File: src/rtl/plot_fifo_clip.sv
// Pixel clip stage: drops off-screen plots, converts in-range pixels to linear
// framebuffer addresses and buffers them in a show-ahead FIFO for a stallable write port.
module plot_fifo_clip #(
  parameter int DEPTH    = 8,
  parameter int SCREEN_W = 160,
  parameter int SCREEN_H = 120
) (
  input  logic                     clk,
  input  logic                     rst,
  input  logic [7:0]               in_x,
  input  logic [6:0]               in_y,
  input  logic [2:0]               in_colour,
  input  logic                     in_plot,
  output logic                     in_ready,
  output logic [14:0]              fb_addr,
  output logic [2:0]               fb_data,
  output logic                     fb_we,
  input  logic                     fb_ready,
  output logic [$clog2(DEPTH):0]   occupancy,
  output logic [15:0]              clip_count,
  output logic                     overflow,
  input  logic                     clear_stats
);

  localparam int AW = $clog2(DEPTH);
  localparam int OW = AW + 1;
  localparam logic [OW-1:0] FULL_C  = OW'(DEPTH);
  localparam logic [OW-1:0] EMPTY_C = {OW{1'b0}};
  localparam logic [8:0]    W_LIM_C = 9'(SCREEN_W);
  localparam logic [7:0]    H_LIM_C = 8'(SCREEN_H);

  logic [14:0]   addr_mem_r [DEPTH];
  logic [2:0]    col_mem_r  [DEPTH];
  logic [AW-1:0] wr_ptr_r;
  logic [AW-1:0] rd_ptr_r;
  logic [AW-1:0] rd_next_s;
  logic [OW-1:0] occ_r;
  logic [OW-1:0] occ_next_s;
  logic [14:0]   head_addr_r;
  logic [2:0]    head_data_r;
  logic [14:0]   head_addr_next_s;
  logic [2:0]    head_data_next_s;
  logic [14:0]   pix_addr_s;
  logic [15:0]   clip_count_r;
  logic          overflow_r;
  logic          in_range_s;
  logic          full_s;
  logic          pop_s;
  logic          push_s;
  logic          clip_s;
  logic          drop_s;

  // y*160 + x built from shifts so no multiplier is needed
  function automatic logic [14:0] lin_addr(input logic [7:0] x, input logic [6:0] y);
    logic [14:0] y_w;
    y_w = {8'd0, y};
    return (y_w << 7) + (y_w << 5) + {7'd0, x};
  endfunction

  // Classify the incoming plot against screen bounds and FIFO state
  always_comb begin
    in_range_s = ({1'b0, in_x} < W_LIM_C) && ({1'b0, in_y} < H_LIM_C);
    full_s     = (occ_r == FULL_C);
    pop_s      = (occ_r != EMPTY_C) && fb_ready;
    push_s     = in_plot && in_range_s && (!full_s || pop_s);
    clip_s     = in_plot && !in_range_s;
    drop_s     = in_plot && in_range_s && full_s && !pop_s;
    pix_addr_s = lin_addr(in_x, in_y);
  end

  // Next occupancy, read pointer and head entry
  always_comb begin
    occ_next_s = occ_r;
    case ({push_s, pop_s})
      2'b10:   occ_next_s = occ_r + OW'(1);
      2'b01:   occ_next_s = occ_r - OW'(1);
      default: occ_next_s = occ_r;
    endcase
    rd_next_s = pop_s ? (rd_ptr_r + AW'(1)) : rd_ptr_r;
    // The new head is the pixel being written now if it lands in the next read slot
    if (occ_next_s == EMPTY_C) begin
      head_addr_next_s = head_addr_r;
      head_data_next_s = head_data_r;
    end else if (push_s && (rd_next_s == wr_ptr_r)) begin
      head_addr_next_s = pix_addr_s;
      head_data_next_s = in_colour;
    end else begin
      head_addr_next_s = addr_mem_r[rd_next_s];
      head_data_next_s = col_mem_r[rd_next_s];
    end
  end

  // Storage array, left unreset so it maps onto RAM
  always_ff @(posedge clk) begin
    if (push_s && !rst) begin
      addr_mem_r[wr_ptr_r] <= pix_addr_s;
      col_mem_r[wr_ptr_r]  <= in_colour;
    end
  end

  // Pointers, occupancy and registered head
  always_ff @(posedge clk) begin
    if (rst) begin
      wr_ptr_r    <= {AW{1'b0}};
      rd_ptr_r    <= {AW{1'b0}};
      occ_r       <= EMPTY_C;
      head_addr_r <= 15'd0;
      head_data_r <= 3'd0;
    end else begin
      if (push_s) begin
        wr_ptr_r <= wr_ptr_r + AW'(1);
      end
      rd_ptr_r    <= rd_next_s;
      occ_r       <= occ_next_s;
      head_addr_r <= head_addr_next_s;
      head_data_r <= head_data_next_s;
    end
  end

  // Clip counter and sticky overflow; clear beats a same-cycle event
  always_ff @(posedge clk) begin
    if (rst || clear_stats) begin
      clip_count_r <= 16'd0;
      overflow_r   <= 1'b0;
    end else begin
      if (clip_s && (clip_count_r != 16'hFFFF)) begin
        clip_count_r <= clip_count_r + 16'd1;
      end
      if (drop_s) begin
        overflow_r <= 1'b1;
      end
    end
  end

  assign in_ready   = (occ_r != FULL_C);
  assign fb_we      = (occ_r != EMPTY_C);
  assign fb_addr    = head_addr_r;
  assign fb_data    = head_data_r;
  assign occupancy  = occ_r;
  assign clip_count = clip_count_r;
  assign overflow   = overflow_r;

endmodule

File: config.mk
export PLATFORM = ihp-sg13g2
export DESIGN_NAME = plot_fifo_clip
export DESIGN_NICKNAME = d
export VERILOG_FILES = /design/src/rtl/plot_fifo_clip.sv
export SDC_FILE = /design/constraint.sdc
export NUM_CORES = 1
export LEC_CHECK = 0
export CORE_AREA = 20 20 213 216
export DETAILED_ROUTE_END_ITERATION = 8
export DIE_AREA = 0 0 233 236
export DONT_BUFFER_PORTS = 1
export GPL_TIMING_DRIVEN = 0
export MAX_ROUTING_LAYER = Metal4
export PLACE_DENSITY = 0.73
export SETUP_SLACK_MARGIN = 0.1
export SLEW_MARGIN = 40
export SYNTH_ARGS = -nofsm -noshare
export SYNTH_HDL_FRONTEND = slang
export SYNTH_SLANG_ARGS = --single-unit
File: constraint.sdc
create_clock -name clk -period 1.6 [get_ports clk]
set_input_delay 0.08 -clock clk [delete_from_list [all_inputs] [get_ports clk]]
set_output_delay 0.08 -clock clk [all_outputs]
set_load 0.03 [all_outputs]
; ---- Yosys cells after proc, flatten, opt, wreduce, memory -nomap -nowiden
; Memories as Yosys holds them, arrays and structs flattened. A register that Yosys moved wholly into a read port is not among the register bits.
; Cells that the tools add are included.
; W data, S select, Z words.
[op_classes]
addsub = 7
n_mul = 0
div_mod_pow = 0
magnitude_cmp = 2
eq_ne = 5
shifts = 0
n_mux = 4
n_bitwise = 0
n_reduce_logical = 19
[op_table]
columns = operator, n
row1 = $add A16 B1 Y16 const B, 1
row2 = $ne A16 B16 Y1 const B, 1
row3 = $add A14 B12 Y15, 1
row4 = $add A15 B8 Y15, 1
row5 = $logic_and A1 B1 Y1, 9
row6 = $lt A8 B8 Y1 const B, 1
row7 = $pmux W4 S2, 1
row8 = $lt A7 B7 Y1 const B, 1
row9 = $add A3 B1 Y3 const B, 2
row10 = $logic_not A1 Y1, 6
row11 = $add A4 B1 Y4 const B, 1
row12 = $eq A4 B4 Y1 const B, 1
row13 = $logic_not A4 Y1, 1
row14 = $ne A4 B4 Y1 const B, 1
row15 = $reduce_bool A4 Y1, 1
row16 = $sub A4 B1 Y4 const B, 1
row17 = $mux W3, 1
row18 = $eq A2 B1 Y1 const B, 1
row19 = $eq A2 B2 Y1 const B, 1
row20 = $logic_or A1 B1 Y1, 2
row21 = $mux W1, 2
[word_totals]
reg_bits = 27
latchBits = 0
ram_bits = 144
rom_bits = 0
inputBits = 23
elab_cells = 44
mem_count = 2
[memory_table]
columns = name, words, width, read_ports, rd_clocked_by_memory_dff, wr, line_no
row1 = addr_mem_r, 8, 15, 1, 1, 1, 32  ; logic [14:0] addr_mem_r [DEPTH];
row2 = col_mem_r, 8, 3, 1, 1, 1, 33  ; logic [2:0] col_mem_r [DEPTH];

; ---- Longest topological paths before layout
; Gate-level depths: netlist of run 1.
[logic_depth]
depth_word = 8
depth_mapped = 13
ltp_nobuf = 9

; ---- Worst setup path before layout of run 1
; No wires, ideal clock.
[synth_timing]
path_type = register to register
start = register occ_r[1], in the netlist occupancy[1]
end = register head_addr_r[4], in the netlist fb_addr[4] (read register of addr_mem_r)
setup_ps = 129
arrival_time_ps = 1706
setup_slack_ps = -235
path_stages_with_launch = 14
path_cell_list = dfrbpq_1 -> buf_4 -> nor4_2 -> inv_2 -> nand3_1 -> buf_2 -> xor2_1 -> buf_2 -> xnor2_1 -> nor4_2 -> buf_4 -> nor3_1 -> a22oi_1 -> a21oi_1
[synth_via]
elab_chain_cells = 8
word_cells_on_any_way = 14
cone_classes = add/sub (2) / eq/ne (3) / mux (2) / reduce/logical (7)
[synth_rtl]
columns = element, line_no
row1 = "start, declared", 37  ; logic [OW-1:0] occ_r;
row2 = "start signal, assigned", 114  ; occ_r <= occ_next_s;
row3 = $reduce_bool A4 Y1 (*), --
row4 = via fb_we, 17  ; output logic fb_we,
row5 = $logic_and A1 B1 Y1 (*), 64  ; pop_s = (occ_r != EMPTY_C) && fb_ready;
row6 = $logic_or A1 B1 Y1, 65  ; push_s = in_plot && in_range_s && (!full_s || pop_s);
row7 = $logic_and A1 B1 Y1, 65
row8 = $eq A2 B1 Y1 / $eq A2 B2 Y1 (equally long branches), 74  ; case ({push_s, pop_s})
row9 = $pmux W4 S2, 74
row10 = $logic_not A4 Y1, 81  ; if (occ_next_s == EMPTY_C) begin
row11 = $logic_not A1 Y1 (no source line), --
row12 = "end, declared", 39  ; logic [14:0] head_addr_r;
; The timed path passes the listed nets; every way through them passes the cells marked *.
; A chain may end at the register's enable or synchronous reset.

; ---- Final worst setup path of run 1
[layout_timing]
start = register occ_r[2], in the netlist occupancy[2]
end = register head_data_r[0], in the netlist fb_data[0] (read register of col_mem_r)
[layout_via]
elab_chain_cells = 8
word_cells_on_any_way = 14
cone_classes = add/sub (2) / eq/ne (3) / mux (2) / reduce/logical (7)
[layout_rtl]
columns = element, line_no
row1 = $reduce_bool A4 Y1 (*), --
row2 = via fb_we, 17
row3 = $logic_and A1 B1 Y1 (*), 64
row4 = $logic_or A1 B1 Y1, 65
row5 = $logic_and A1 B1 Y1, 65
row6 = $eq A2 B1 Y1 / $eq A2 B2 Y1 (equally long branches), 74
row7 = $pmux W4 S2, 74
row8 = $logic_not A4 Y1, 81
row9 = $logic_not A1 Y1 (no source line), --
row10 = "end, declared", 40  ; logic [2:0] head_data_r;
; Marks and branches as above.

==> results of run 1 <==
## path summary, 6_finish.rpt
check	depth (start not counted)	slack (ns)	to
hold reg to reg	2	0.29	addr_mem_r[1][12]
hold / removal	4	0.11	fb_addr[11]
setup / recovery	14	-0.54	fb_data[0]
setup reg to reg	14	-0.54	fb_data[0]
## layout make-up
class	count	area, um2	share of cell area (%)
clock buffers	50	1510	5.98
tie cells	189	1370	5.42
flip-flops and latches	189	9290	36.7
plain buffers	97	1300	5.14
repair buffers	196	3100	12.2
clock inverters	3	16.3	0.0646
inverters	36	207	0.818
multi-input cells	644	8500	33.6
## power breakdown
group,internal [W],switching (W)
clock network,0.00298,0.00156
logic,0.00158,0.00153
registers,0.00727,0.000423
total,0.0118,0.00352
## routing by layer
metal | vias up | part of all wire (%)
Metal4 | 0 | 10
Metal2 | 4451 | 49
Metal3 | 689 | 41
Metal5 | - | 0
Metal1 | 4257 | -
## synth_stat cells, drive strengths merged
| master | number | area, um2 |
|---|---|---|
| dfrbpq | 189 | 9260 |
| a21o | 6 | 76.2 |
| nand4 | 16 | 174 |
| a22oi | 24 | 260 |
| and3 | 2 | 25.4 |
| nor3 | 21 | 198 |
| nand2b | 16 | 145 |
| nor2 | 77 | 559 |
| and2 | 6 | 54.4 |
| nor4 | 11 | 142 |
| nand2 | 50 | 363 |
| buf | 97 | 777 |
| tiehi | 1 | 7.26 |
| or4 | 2 | 29.0 |
| a221oi | 3 | 43.5 |
| o21ai | 90 | 816 |
| nand3b | 5 | 63.5 |
| a21oi | 50 | 454 |
| nand3 | 23 | 209 |
| or2 | 10 | 90.7 |
| and4 | 2 | 29.0 |
| xor2 | 13 | 189 |
| inv | 36 | 200 |
| mux2 | 152 | 2760 |
| xnor2 | 26 | 377 |
| or3 | 4 | 50.8 |
| mux4 | 26 | 991 |
| nor2b | 9 | 81.6 |
## per-stage QoR
step	instance area [um2]	total power (W)
final	25300	0.0153
after global routing	25300	0.0157
after CTS	24000	0.0150
after detailed placement	20300	0.0101
after global placement	19900	0.00996
after floorplan	19900	0.00942
## worst max-delay path, cell delays in order, from the launching register on
cell and delay, ns:
sg13g2_dfrbpq_2 0.23, sg13g2_buf_8 0.10, sg13g2_nor4_2 0.21, sg13g2_inv_4 0.13, sg13g2_nand3_1 0.10, sg13g2_buf_2 0.11
sg13g2_xor2_1 0.17, sg13g2_buf_8 0.12, sg13g2_xnor2_1 0.11, sg13g2_or4_1 0.18, sg13g2_buf_8 0.10, sg13g2_buf_16 0.07
sg13g2_buf_8 0.07, sg13g2_nand4_1 0.23, sg13g2_a21oi_1 0.11
## state kept, by name, indices dropped and copies added, names as in the netlist
register    count
fb_data         3
col_mem_r      24
occupancy       4
fb_addr        15
clip_count     16
addr_mem_r    120
rd_ptr_r        3
overflow        1
wr_ptr_r        3
## kinds of logic after synthesis
| family | Yosys count | share of synthesized area, % |
|---|---|---|
| and+or+nand+nor | 254 | 12.0 |
| DFF | 189 | 50.3 |
| muxes | 178 | 20.3 |
| AOI/OAI and AO/OA | 173 | 8.96 |
| buffers and inverters | 133 | 5.30 |
| xor gates and xnor gates | 39 | 3.07 |
| other | 1 | 0.0394 |
## timing repair
item / 4_1_cts / 5_1_grt
endpoints found under the setup margin: 177 / 176
hold buffers: 12 / 0
setup buffers: 87 / 34
pin swaps: 27 / 34
endpoints found under the hold margin: 16 / 0
resized for setup: 190 / 124
==> impl_metrics.csv, run 1 <==
group,metric,value,unit
run_status,outcome,"finished, violations left",
run_status,violated_checks,"max-fanout violations, negative setup slack",
yosys,netlist_instances,967,
power_and_ir_drop,leakagePower,975,nW
floorplanning,initial_core_util,49.6,%
worst_setup_path,cp_max_fo,6,
floorplanning,rows,51,
placement,pre_cts_slack,-1.06,ns
timing,drv_fanout,1,
cells_and_area,layout_commonest_cell,"sg13g2_tiehi",
power_and_ir_drop,pwr_density_cell,607,mW/mm2
global_route,metal2_usage,27.3,%
timing,timing.final.setup_violations,165,
worst_setup_path,worstPathArrival,2.40,ns
global_route,groute.layer.metal3.usage,16.7,%
route,via_per_inst,6.69,
timing,grt_setup_unrepaired,"yes",
clock_tree,cts-buffers-inserted,49,
placement,hpwlAfterDp,31300,um
timing,fin_skew,0.0151,ns
clock_tree,clockRootBuffer,"sg13g2_buf_8",
worst_setup_path,launching_point_of_the_worst_reg2reg_path,"occupancy[2]",
route,route.layer.metal2.wl,24500,um
clock_tree,tritoncts,"built",
route,post_drt_wl_per_cell,35.9,um
yosys,ys_warns,1,
floorplanning,floorplan_die_width,233,um
route,routed-wl-metal3,20700,um
global_route,grt_pass1_wl,68000,um
route,wl_metal4,5220,um
timing,final-max-slew-violation-count,0,
cells_and_area,syn2layout_area_growth,37.3,%
timing,summed_negative_setup_slack_over_all_endpoints,-58.70,ns
global_route,vias_in_the_first_global_route,8888,
route,route.detailed.drc,0,
clock_tree,htree_levels,5,
floorplanning,ios,64,
power_and_ir_drop,ir_drop,20900,uV
timing,final_worst_path_cycle_share,134,%
timing,worstMarginPinSlew,0.446,ns
hold_path,hold_path.startpoint,"in_y[6]",
yosys,synthesized_area_divided_by_synthesized_cell_count,19.1,um2
cells_and_area,fillCellCount,1559,
worst_setup_path,critical_path.endpoint_type,"flip-flop",
timing,timing.slew.headroom,82.2,%
floorplanning,fp.dieH,236,um
timing,worst_hold_margin,0.115,ns
cells_and_area,diodes,0,
clock_tree,worst_setup_hold_path_clk_slew,0.03,ns
worst_setup_path,critPathKind,"flip-flop to flip-flop",
worst_setup_path,setup.worst_path.start,"occupancy[2]",
route,postRouteAntennaNets,0,
clock_tree,clock_sink_count,189,
cells_and_area,final_cell_mix,"189 x sg13g2_tiehi, 172 x sg13g2_dfrbpq_1, 152 x sg13g2_mux2_1",
global_route,maximum_number_of_pins_on_one_net_before_global_route_repair,17,
floorplanning,core_area,0.0371,mm2
yosys,syn_area,0.0184,mm2
cells_and_area,num-nets-final,1425,
yosys,ys_types,34,
route,drt_iter0_markers,675,
timing,period_needed,2.14,ns
clock_tree,insertion_delay,0.39,ns
placement,place_inst,1218,
cells_and_area,finalNonFillerCells,1404,
route,detailroute.via_count,9397,
timing,final.setup.worst_slack,-0.542,ns
timing,hold_violations,0,
placement,routabilityCongestion,0.602,
worst_setup_path,critPathRequiredTime,1.85,ns
global_route,global_route.overflow_total,0,
run,drv.max_cap_violation_count,0,
yosys,sequential_fraction_of_the_synthesis_area,50.3,%
cells_and_area,share_of_layout_cells_above_drive_strength_1,19.3,%
global_route,use_metal4,1.29,%
global_route,grt_antenna_before_repair,0,
global_route,grt_most_used_layer,"Metal2",
timing,max_freq,467,MHz
global_route,track_usage,15.2,%
hold_path,timing.hold.worst.class,"input pin to flip-flop",
yosys,yosys_register_bits,189,
clock_tree,max-clock-path-buffers,3,
route,detailedRoute.firstPassIterationCount,5,
floorplanning,die-area,0.0550,mm2
placement,io_buffer_count,0,
cells_and_area,final_core_utilization,68.2,%
worst_setup_path,critical_path.startpoint_type,"flip-flop",
floorplanning,well_tap_cell_count,0,
route,drt_wl_total,50500,um
Power figures use the tool's default switching activity.
==> run 2: changes to the inputs <==
CORE_AREA = 20 20 280 154   (was 20 20 213 216)
DIE_AREA = 0 0 300 174   (was 0 0 233 236)
PLACE_DENSITY = 0.79   (was 0.73)
SLEW_MARGIN = unset   (was 40)
==> run 2 against run 1 <==
The flow still finishes with violations (max-fanout violations, negative setup slack). Non-clock buffer count shrank 35. Via count rose by 4.2%. Sequential share of layout area increased by 0.91 points. Largest power group unchanged. Highest routed layer unchanged. Final area shrank 2.4%. Hold slack got worse by 0.074 ns. Count of clock-buffer cells in the layout shrank 1. Sequential cell count stayed put.
==> impl_metrics.csv, run 2 (same netlist as run 1, synthesis figures left out) <==
group,metric,value,unit
worst_setup_path,critical_path.startpoint_type,"flip-flop",
worst_setup_path,r2r-end,"fb_addr[9]",
timing,drv_fanout,1,
cells_and_area,design_area,0.0247,mm2
power_and_ir_drop,power.share.clock,29.6,%
worst_setup_path,cell_count_of_the_worst_reg_to_reg_path,16,
timing,max_freq,439,MHz
power_and_ir_drop,ir_drop,7120,uV
timing,worstMarginPinSlew,0.464,ns
placement,hpwlAfterDp,31600,um
timing,period_needed,2.28,ns
power_and_ir_drop,p_seq_share,50.2,%
route,detailroute.via_count,9791,
cells_and_area,num-nets-final,1390,
timing,final.setup.worst_slack,-0.679,ns
hold_path,timing.hold.worst.class,"input pin to flip-flop",
cells_and_area,syn2layout_area_growth,34.0,%
global_route,global_route.overflow_total,0,
run_status,violated_checks,"max-fanout violations, negative setup slack",
global_route,vias_in_the_first_global_route,8930,
timing,timing.slew.headroom,81.5,%
placement,routabilityCongestion,0.617,
clock_tree,cts-buffers-inserted,49,
timing,summed_negative_setup_slack_over_all_endpoints,-56.83,ns
power_and_ir_drop,power.internal,0.0118,W
clock_tree,worst_setup_hold_path_clk_slew,0.03,ns
worst_setup_path,worstPathArrival,2.51,ns
route,post_drt_wl_per_cell,39.5,um
hold_path,hold_path.startpoint,"in_x[3]",
cells_and_area,largest_register_ffs,120,
cells_and_area,largest-register,"addr_mem_r",
cells_and_area,final_cell_mix,"189 x sg13g2_tiehi, 173 x sg13g2_dfrbpq_1, 152 x sg13g2_mux2_1",
hold_path,holdPathEnd,"fb_addr[3]",
route,route.detailed.drc,0,
global_route,grt_pass1_wl,68100,um
run_status,outcome,"finished, violations left",
placement,placed_area,0.0203,mm2
worst_setup_path,critical_path.endpoint_type,"flip-flop",
clock_tree,max-clock-path-buffers,3,
power_and_ir_drop,switching_power,0.00365,W
route,via_per_inst,7.16,
floorplanning,floorplan_die_width,300,um
placement,io_buffer_count,0,
cells_and_area,layout_commonest_cell,"sg13g2_tiehi",
timing,grt_setup_unrepaired,"yes",
placement,place_inst,1218,
clock_tree,tritoncts,"built",
clock_tree,htree_levels,5,
power_and_ir_drop,netSwitchingFraction,23.7,%
hold_path,worst_hold_path.num_cells,3,
floorplanning,core_area,0.0334,mm2
run,drv.max_cap_violation_count,0,
clock_tree,clock_sink_count,189,
floorplanning,ios,64,
timing,final-max-slew-violation-count,0,
timing,final_worst_path_cycle_share,142,%
clock_tree,insertion_delay,0.38,ns
timing,timing.final.setup_violations,166,
floorplanning,initial_core_util,55.2,%
power_and_ir_drop,comb_power_share,20.3,%
global_route,track_usage,15.6,%
clock_tree,clockRootBuffer,"sg13g2_buf_8",
power_and_ir_drop,leakagePower,790,nW
global_route,maximum_number_of_pins_on_one_net_before_global_route_repair,17,
worst_setup_path,launching_point_of_the_worst_reg2reg_path,"occupancy[2]",
worst_setup_path,cp_max_fo,7,
worst_setup_path,critPathKind,"flip-flop to flip-flop",
route,drt_iter0_markers,1094,
floorplanning,fp.dieH,174,um
cells_and_area,diodes,0,
route,detailedRoute.firstPassIterationCount,5,
floorplanning,well_tap_cell_count,0,
floorplanning,die-area,0.0522,mm2
global_route,grt_antenna_before_repair,0,
route,drt_wl_total,54100,um
timing,hold_violations,0,
floorplanning,rows,34,
worst_setup_path,timing.reg2reg.setup_slack,-0.68,ns
cells_and_area,finalNonFillerCells,1368,
cells_and_area,share_of_layout_cells_above_drive_strength_1,17.6,%
timing,fin_skew,0.00687,ns
power_and_ir_drop,pwr_density_cell,625,mW/mm2
route,postRouteAntennaNets,0,
worst_setup_path,critPathRequiredTime,1.83,ns
==> run 2: cell count changes in the layout (fill, tap and decap cells not counted), moves of 2 or more <==
| cell | delta |
|---|---|
| sg13g2_nor2_2 | -7 |
| sg13g2_buf_16 | -8 |
| sg13g2_buf_8 | +2 |
| sg13g2_a21oi_2 | +2 |
| sg13g2_nor4_2 | -3 |
| sg13g2_a21oi_1 | -2 |
| sg13g2_nor2_1 | +7 |
| sg13g2_nor4_1 | +3 |
| sg13g2_buf_2 | -13 |
| sg13g2_buf_1 | -16 |
==> run 2: area by class of cell <==
class                   instances  area [um2]
multi-input cells             644        8440
tie cells                     189        1370
fillers                      1183        8700
inverters                      36         214
plain buffers                  97        1230
clock inverters                 3        16.3
repair buffers                161        2610
clock buffers                  49        1500
flip-flops and latches        189        9290
==> run 2: how the worst max path moves through the flow <==
stage | start | endpoint | slack, ns | cells after the start
2_1_floorplan | occupancy[3] | fb_addr[4] | -0.23 | 13
3_3_place_gp | occupancy[1] | fb_addr[5] | -0.89 | 12
3_5_place_dp | occupancy[1] | fb_addr[5] | -1.15 | 13
4_1_cts | occupancy[3] | fb_addr[14] | -0.35 | 15
5_1_grt | occupancy[3] | fb_addr[9] | -0.76 | 16
6_report | occupancy[2] | fb_addr[9] | -0.68 | 16
==> run 2: power groups by stage <==
stage                     clock network, W  logic, W  registers, W
after detailed placement                 0   0.00237       0.00774
after floorplan                          0   0.00182       0.00761
after global placement                   0   0.00221       0.00771
final                              0.00456   0.00312       0.00773
after CTS                          0.00447   0.00265       0.00769
after global routing               0.00473   0.00323       0.00777
==> run 2: metal layers <==
metal / vias to the layer above / routed length (um) / track usage [%] / part of all wire (%)
Metal1: 4198 / - / - / -
Metal2: 4662 / 24800 / 27.0 / 46
Metal3: 931 / 22300 / 18.0 / 41
Metal4: 0 / 6970 / 1.12 / 13
Metal5: - / 0 / - / 0
==> run 2: critical path, cell delays in order (launching register included) <==
cell and delay [ns]:
sg13g2_dfrbpq_2 0.23, sg13g2_buf_8 0.10, sg13g2_nor4_2 0.16, sg13g2_buf_4 0.17, sg13g2_inv_8 0.05, sg13g2_nand3_1 0.07
sg13g2_buf_2 0.12, sg13g2_xor2_1 0.18, sg13g2_buf_8 0.13, sg13g2_xnor2_1 0.13, sg13g2_nor4_2 0.19, sg13g2_buf_2 0.18
sg13g2_buf_8 0.11, sg13g2_buf_16 0.08, sg13g2_buf_1 0.08, sg13g2_nor2_2 0.03, sg13g2_o21ai_1 0.11
==> run 2: timing repair <==
action	CTS	global route
resized for setup	170	98
endpoints found under the setup margin	174	174
pin swaps	26	27
setup buffers	51	36
gates cloned	0	0
hold buffers	11	0
hold endpoints to repair	15	0
==> run 2: per-stage QoR <==
stage / util (%) / hold WS, ns / power [W] / worst slack [ns]
2_1_floorplan: - / 0.262 / 0.00942 / -0.233
3_3_place_gp: 59.6 / 0.272 / 0.00991 / -0.888
3_5_place_dp: 60.9 / 0.277 / 0.0101 / -1.15
4_1_cts: 70.4 / 0.0156 / 0.0148 / -0.351
5_1_grt: 73.9 / 0.0601 / 0.0157 / -0.759
6_report: 73.9 / 0.0404 / 0.0154 / -0.679
==> run 3: changes to the inputs <==
PLACE_DENSITY = 0.76   (was 0.79)
clock period = 2.7 ns   (was 1.6 ns; I/O delays follow)
==> run 3 against run 2 <==
The flow finishes with violations (max-fanout violations). Wire length fell by 24%. Worst setup slack improved by 0.91 ns. Via count fell by 18%. Register-to-register slack improved by 0.91 ns. Sequential share of layout area rose by 4.5 points. Clock skew rose by 0.00071 ns. Sequential power fell by 41%. Largest power group unchanged.
==> impl_metrics.csv, run 3 (same netlist as run 1, synthesis figures left out) <==
group,metric,value,unit
timing,period_needed,2.47,ns
power_and_ir_drop,p_seq_share,52.4,%
timing,final-max-slew-violation-count,0,
route,drt_wl_total,41300,um
worst_setup_path,timing.reg2reg.setup_slack,0.23,ns
power_and_ir_drop,power.internal,0.00678,W
cells_and_area,syn2layout_area_growth,19.1,%
route,detailroute.via_count,8060,
cells_and_area,diodes,0,
worst_setup_path,critical_path.endpoint_type,"flip-flop",
global_route,grt_pass1_wl,62000,um
placement,io_buffer_count,0,
floorplanning,ios,64,
timing,worst_hold_margin,0.0499,ns
power_and_ir_drop,ir_drop,5650,uV
floorplanning,initial_core_util,55.2,%
floorplanning,core_area,0.0334,mm2
cells_and_area,final_cell_mix,"189 x sg13g2_dfrbpq_1, 189 x sg13g2_tiehi, 152 x sg13g2_mux2_1",
cells_and_area,fillCellCount,1552,
power_and_ir_drop,switching_power,0.00189,W
run_status,violated_checks,"max-fanout violations",
worst_setup_path,cp.buffers_inverters,5,
clock_tree,clockRootBuffer,"sg13g2_buf_8",
worst_setup_path,cp_max_fo,8,
worst_setup_path,critical_path.max_stage_delay,0.29,ns
timing,timing.slew.headroom,79.9,%
timing,worstMarginPinSlew,0.503,ns
floorplanning,floorplan_die_width,300,um
global_route,vias_in_the_first_global_route,8251,
global_route,maximum_number_of_pins_on_one_net_before_global_route_repair,17,
hold_path,hold_path.startpoint,"in_plot",
clock_tree,max-clock-path-buffers,3,
route,route.detailed.drc,0,
placement,routabilityCongestion,0.606,
timing,max_freq,406,MHz
power_and_ir_drop,pwr_density_cell,395,mW/mm2
hold_path,holdPathEnd,"clip_count[14]",
floorplanning,fp.dieH,174,um
timing,drv_fanout,1,
power_and_ir_drop,design_power_total,0.00867,W
clock_tree,tritoncts,"built",
route,postRouteAntennaNets,0,
route,detailedRoute.firstPassIterationCount,5,
cells_and_area,largest-register,"addr_mem_r",
cells_and_area,num-nets-final,1303,
global_route,global_route.overflow_total,0,
timing,timing.final.setup_violations,0,
hold_path,timing.hold.worst.class,"input pin to flip-flop",
power_and_ir_drop,power.share.clock,30.8,%
power_and_ir_drop,netSwitchingFraction,21.8,%
placement,hpwlAfterDp,31600,um
worst_setup_path,cell_count_of_the_worst_reg_to_reg_path,12,
worst_setup_path,launching_point_of_the_worst_reg2reg_path,"occupancy[0]",
timing,fin_skew,0.00758,ns
timing,final_worst_path_cycle_share,91.3,%
power_and_ir_drop,leakagePower,857,nW
cells_and_area,share_of_layout_cells_above_drive_strength_1,7.18,%
floorplanning,well_tap_cell_count,0,
worst_setup_path,path_delay_family,"buffers and inverters",
worst_setup_path,critPathKind,"flip-flop to flip-flop",
worst_setup_path,path_common_cell,"sg13g2_buf_2",
worst_setup_path,critPathRequiredTime,2.94,ns
timing,grt_setup_unrepaired,"no",
hold_path,worst_hold_path.num_cells,5,
clock_tree,clock_sink_count,189,
route,drt_iter0_markers,577,
worst_setup_path,r2r-end,"fb_addr[5]",
floorplanning,rows,34,
worst_setup_path,slowest_cell_on_crit_path,"sg13g2_mux4_1",
floorplanning,die-area,0.0522,mm2
timing,summed_negative_setup_slack_over_all_endpoints,0,ns
clock_tree,insertion_delay,0.37,ns
route,via_per_inst,6.29,
route,post_drt_wl_per_cell,32.2,um
worst_setup_path,critical_path.startpoint_type,"flip-flop",
global_route,track_usage,14.3,%
run,drv.max_cap_violation_count,0,
clock_tree,worst_setup_hold_path_clk_slew,0.03,ns
timing,hold_violations,0,
worst_setup_path,critical_path.cell_chain,"buf_4, nor4_2, buf_1, nor2_1, xnor2_1, buf_2, buf_2, buf_2, mux4_1, mux2_1, o21ai_1, o21ai_1",
clock_tree,htree_levels,5,
power_and_ir_drop,comb_power_share,16.7,%
worst_setup_path,worstPathArrival,2.70,ns
cells_and_area,largest_register_ffs,120,
clock_tree,cts-buffers-inserted,49,
global_route,grt_antenna_before_repair,0,
run_status,outcome,"finished, violations left",
==> run 3: changes by cell type in the layout (fill, tap and decap cells not counted), moves of 16 or more <==
cell and change:
sg13g2_buf_16 -24, sg13g2_buf_8 -50, sg13g2_dfrbpq_1 +16, sg13g2_nand2_1 +16
sg13g2_dfrbpq_2 -16, sg13g2_nand2_2 -16
==> run 3: per-stage QoR <==
stage          worst slack, ns  utilization, %  cells  area (um2)
2_1_floorplan            0.865               -   1155       19800
3_3_place_gp             0.134            59.3   1155       19800
3_5_place_dp            -0.213            60.7   1218       20200
4_1_cts                  0.128            65.7   1281       21900
5_1_grt                  0.106            65.8   1281       21900
6_report                 0.235            65.8   1281       21900
==> run 3: worst max path at each step <==
stage                     cells past startpoint  slack, ns    endpoint         start
after floorplan                              13       0.87  fb_addr[4]  occupancy[1]
after global placement                       13       0.13  fb_addr[5]  occupancy[0]
after CTS                                    14       0.13  fb_addr[5]  occupancy[0]
final                                        12       0.23  fb_addr[5]  occupancy[0]
after global routing                         12       0.11  fb_addr[5]  occupancy[0]
after detailed placement                     14      -0.21  fb_addr[5]  occupancy[0]
==> run 3: layout make-up <==
type                       instances  area (um2)  share of cell area [%]
clock inverter                     3        16.3                  0.0744
sequential                       189        9260                    42.2
buffer                            97         777                    3.54
clock buffer                      49        1500                    6.85
tie                              189        1370                    6.25
multi-input combinational        644        8180                    37.3
inverter                          36         203                   0.926
timing repair buffer              74         633                    2.89
==> run 3: worst min-delay path: stages <==
cell	delay [ns]
sg13g2_inv_1	0.02
sg13g2_a21o_1	0.07
sg13g2_nor2b_1	0.06
sg13g2_nor2_1	0.06
sg13g2_nor3_1	0.04
==> run 3: per-layer routing <==
| layer | track usage (%) | routed length, um | vias up |
|---|---|---|---|
| Metal3 | 17.4 | 18800 | 346 |
| Metal5 | - | 0 | - |
| Metal1 | - | - | 4013 |
| Metal4 | 0.623 | 2450 | 0 |
| Metal2 | 24.1 | 20000 | 3701 |
==> run 3: power by group through the flow <==
stage                     clock, W  sequential [W]  combinational (W)
after floorplan                  0         0.00451            0.00106
after global placement           0         0.00457            0.00130
after detailed placement         0         0.00458            0.00140
after CTS                  0.00268         0.00455            0.00142
after global routing       0.00279         0.00458            0.00156
final                      0.00267         0.00455            0.00145
==> run 3: repair_timing <==
action | 4_1_cts | 5_1_grt
setup endpoints to repair | 15 | 24
gates resized for setup | 1 | 9
endpoints found under the hold margin | 9 | 0
pin swaps | 2 | 2
hold buffers | 9 | 0
setup buffers | 2 | 0
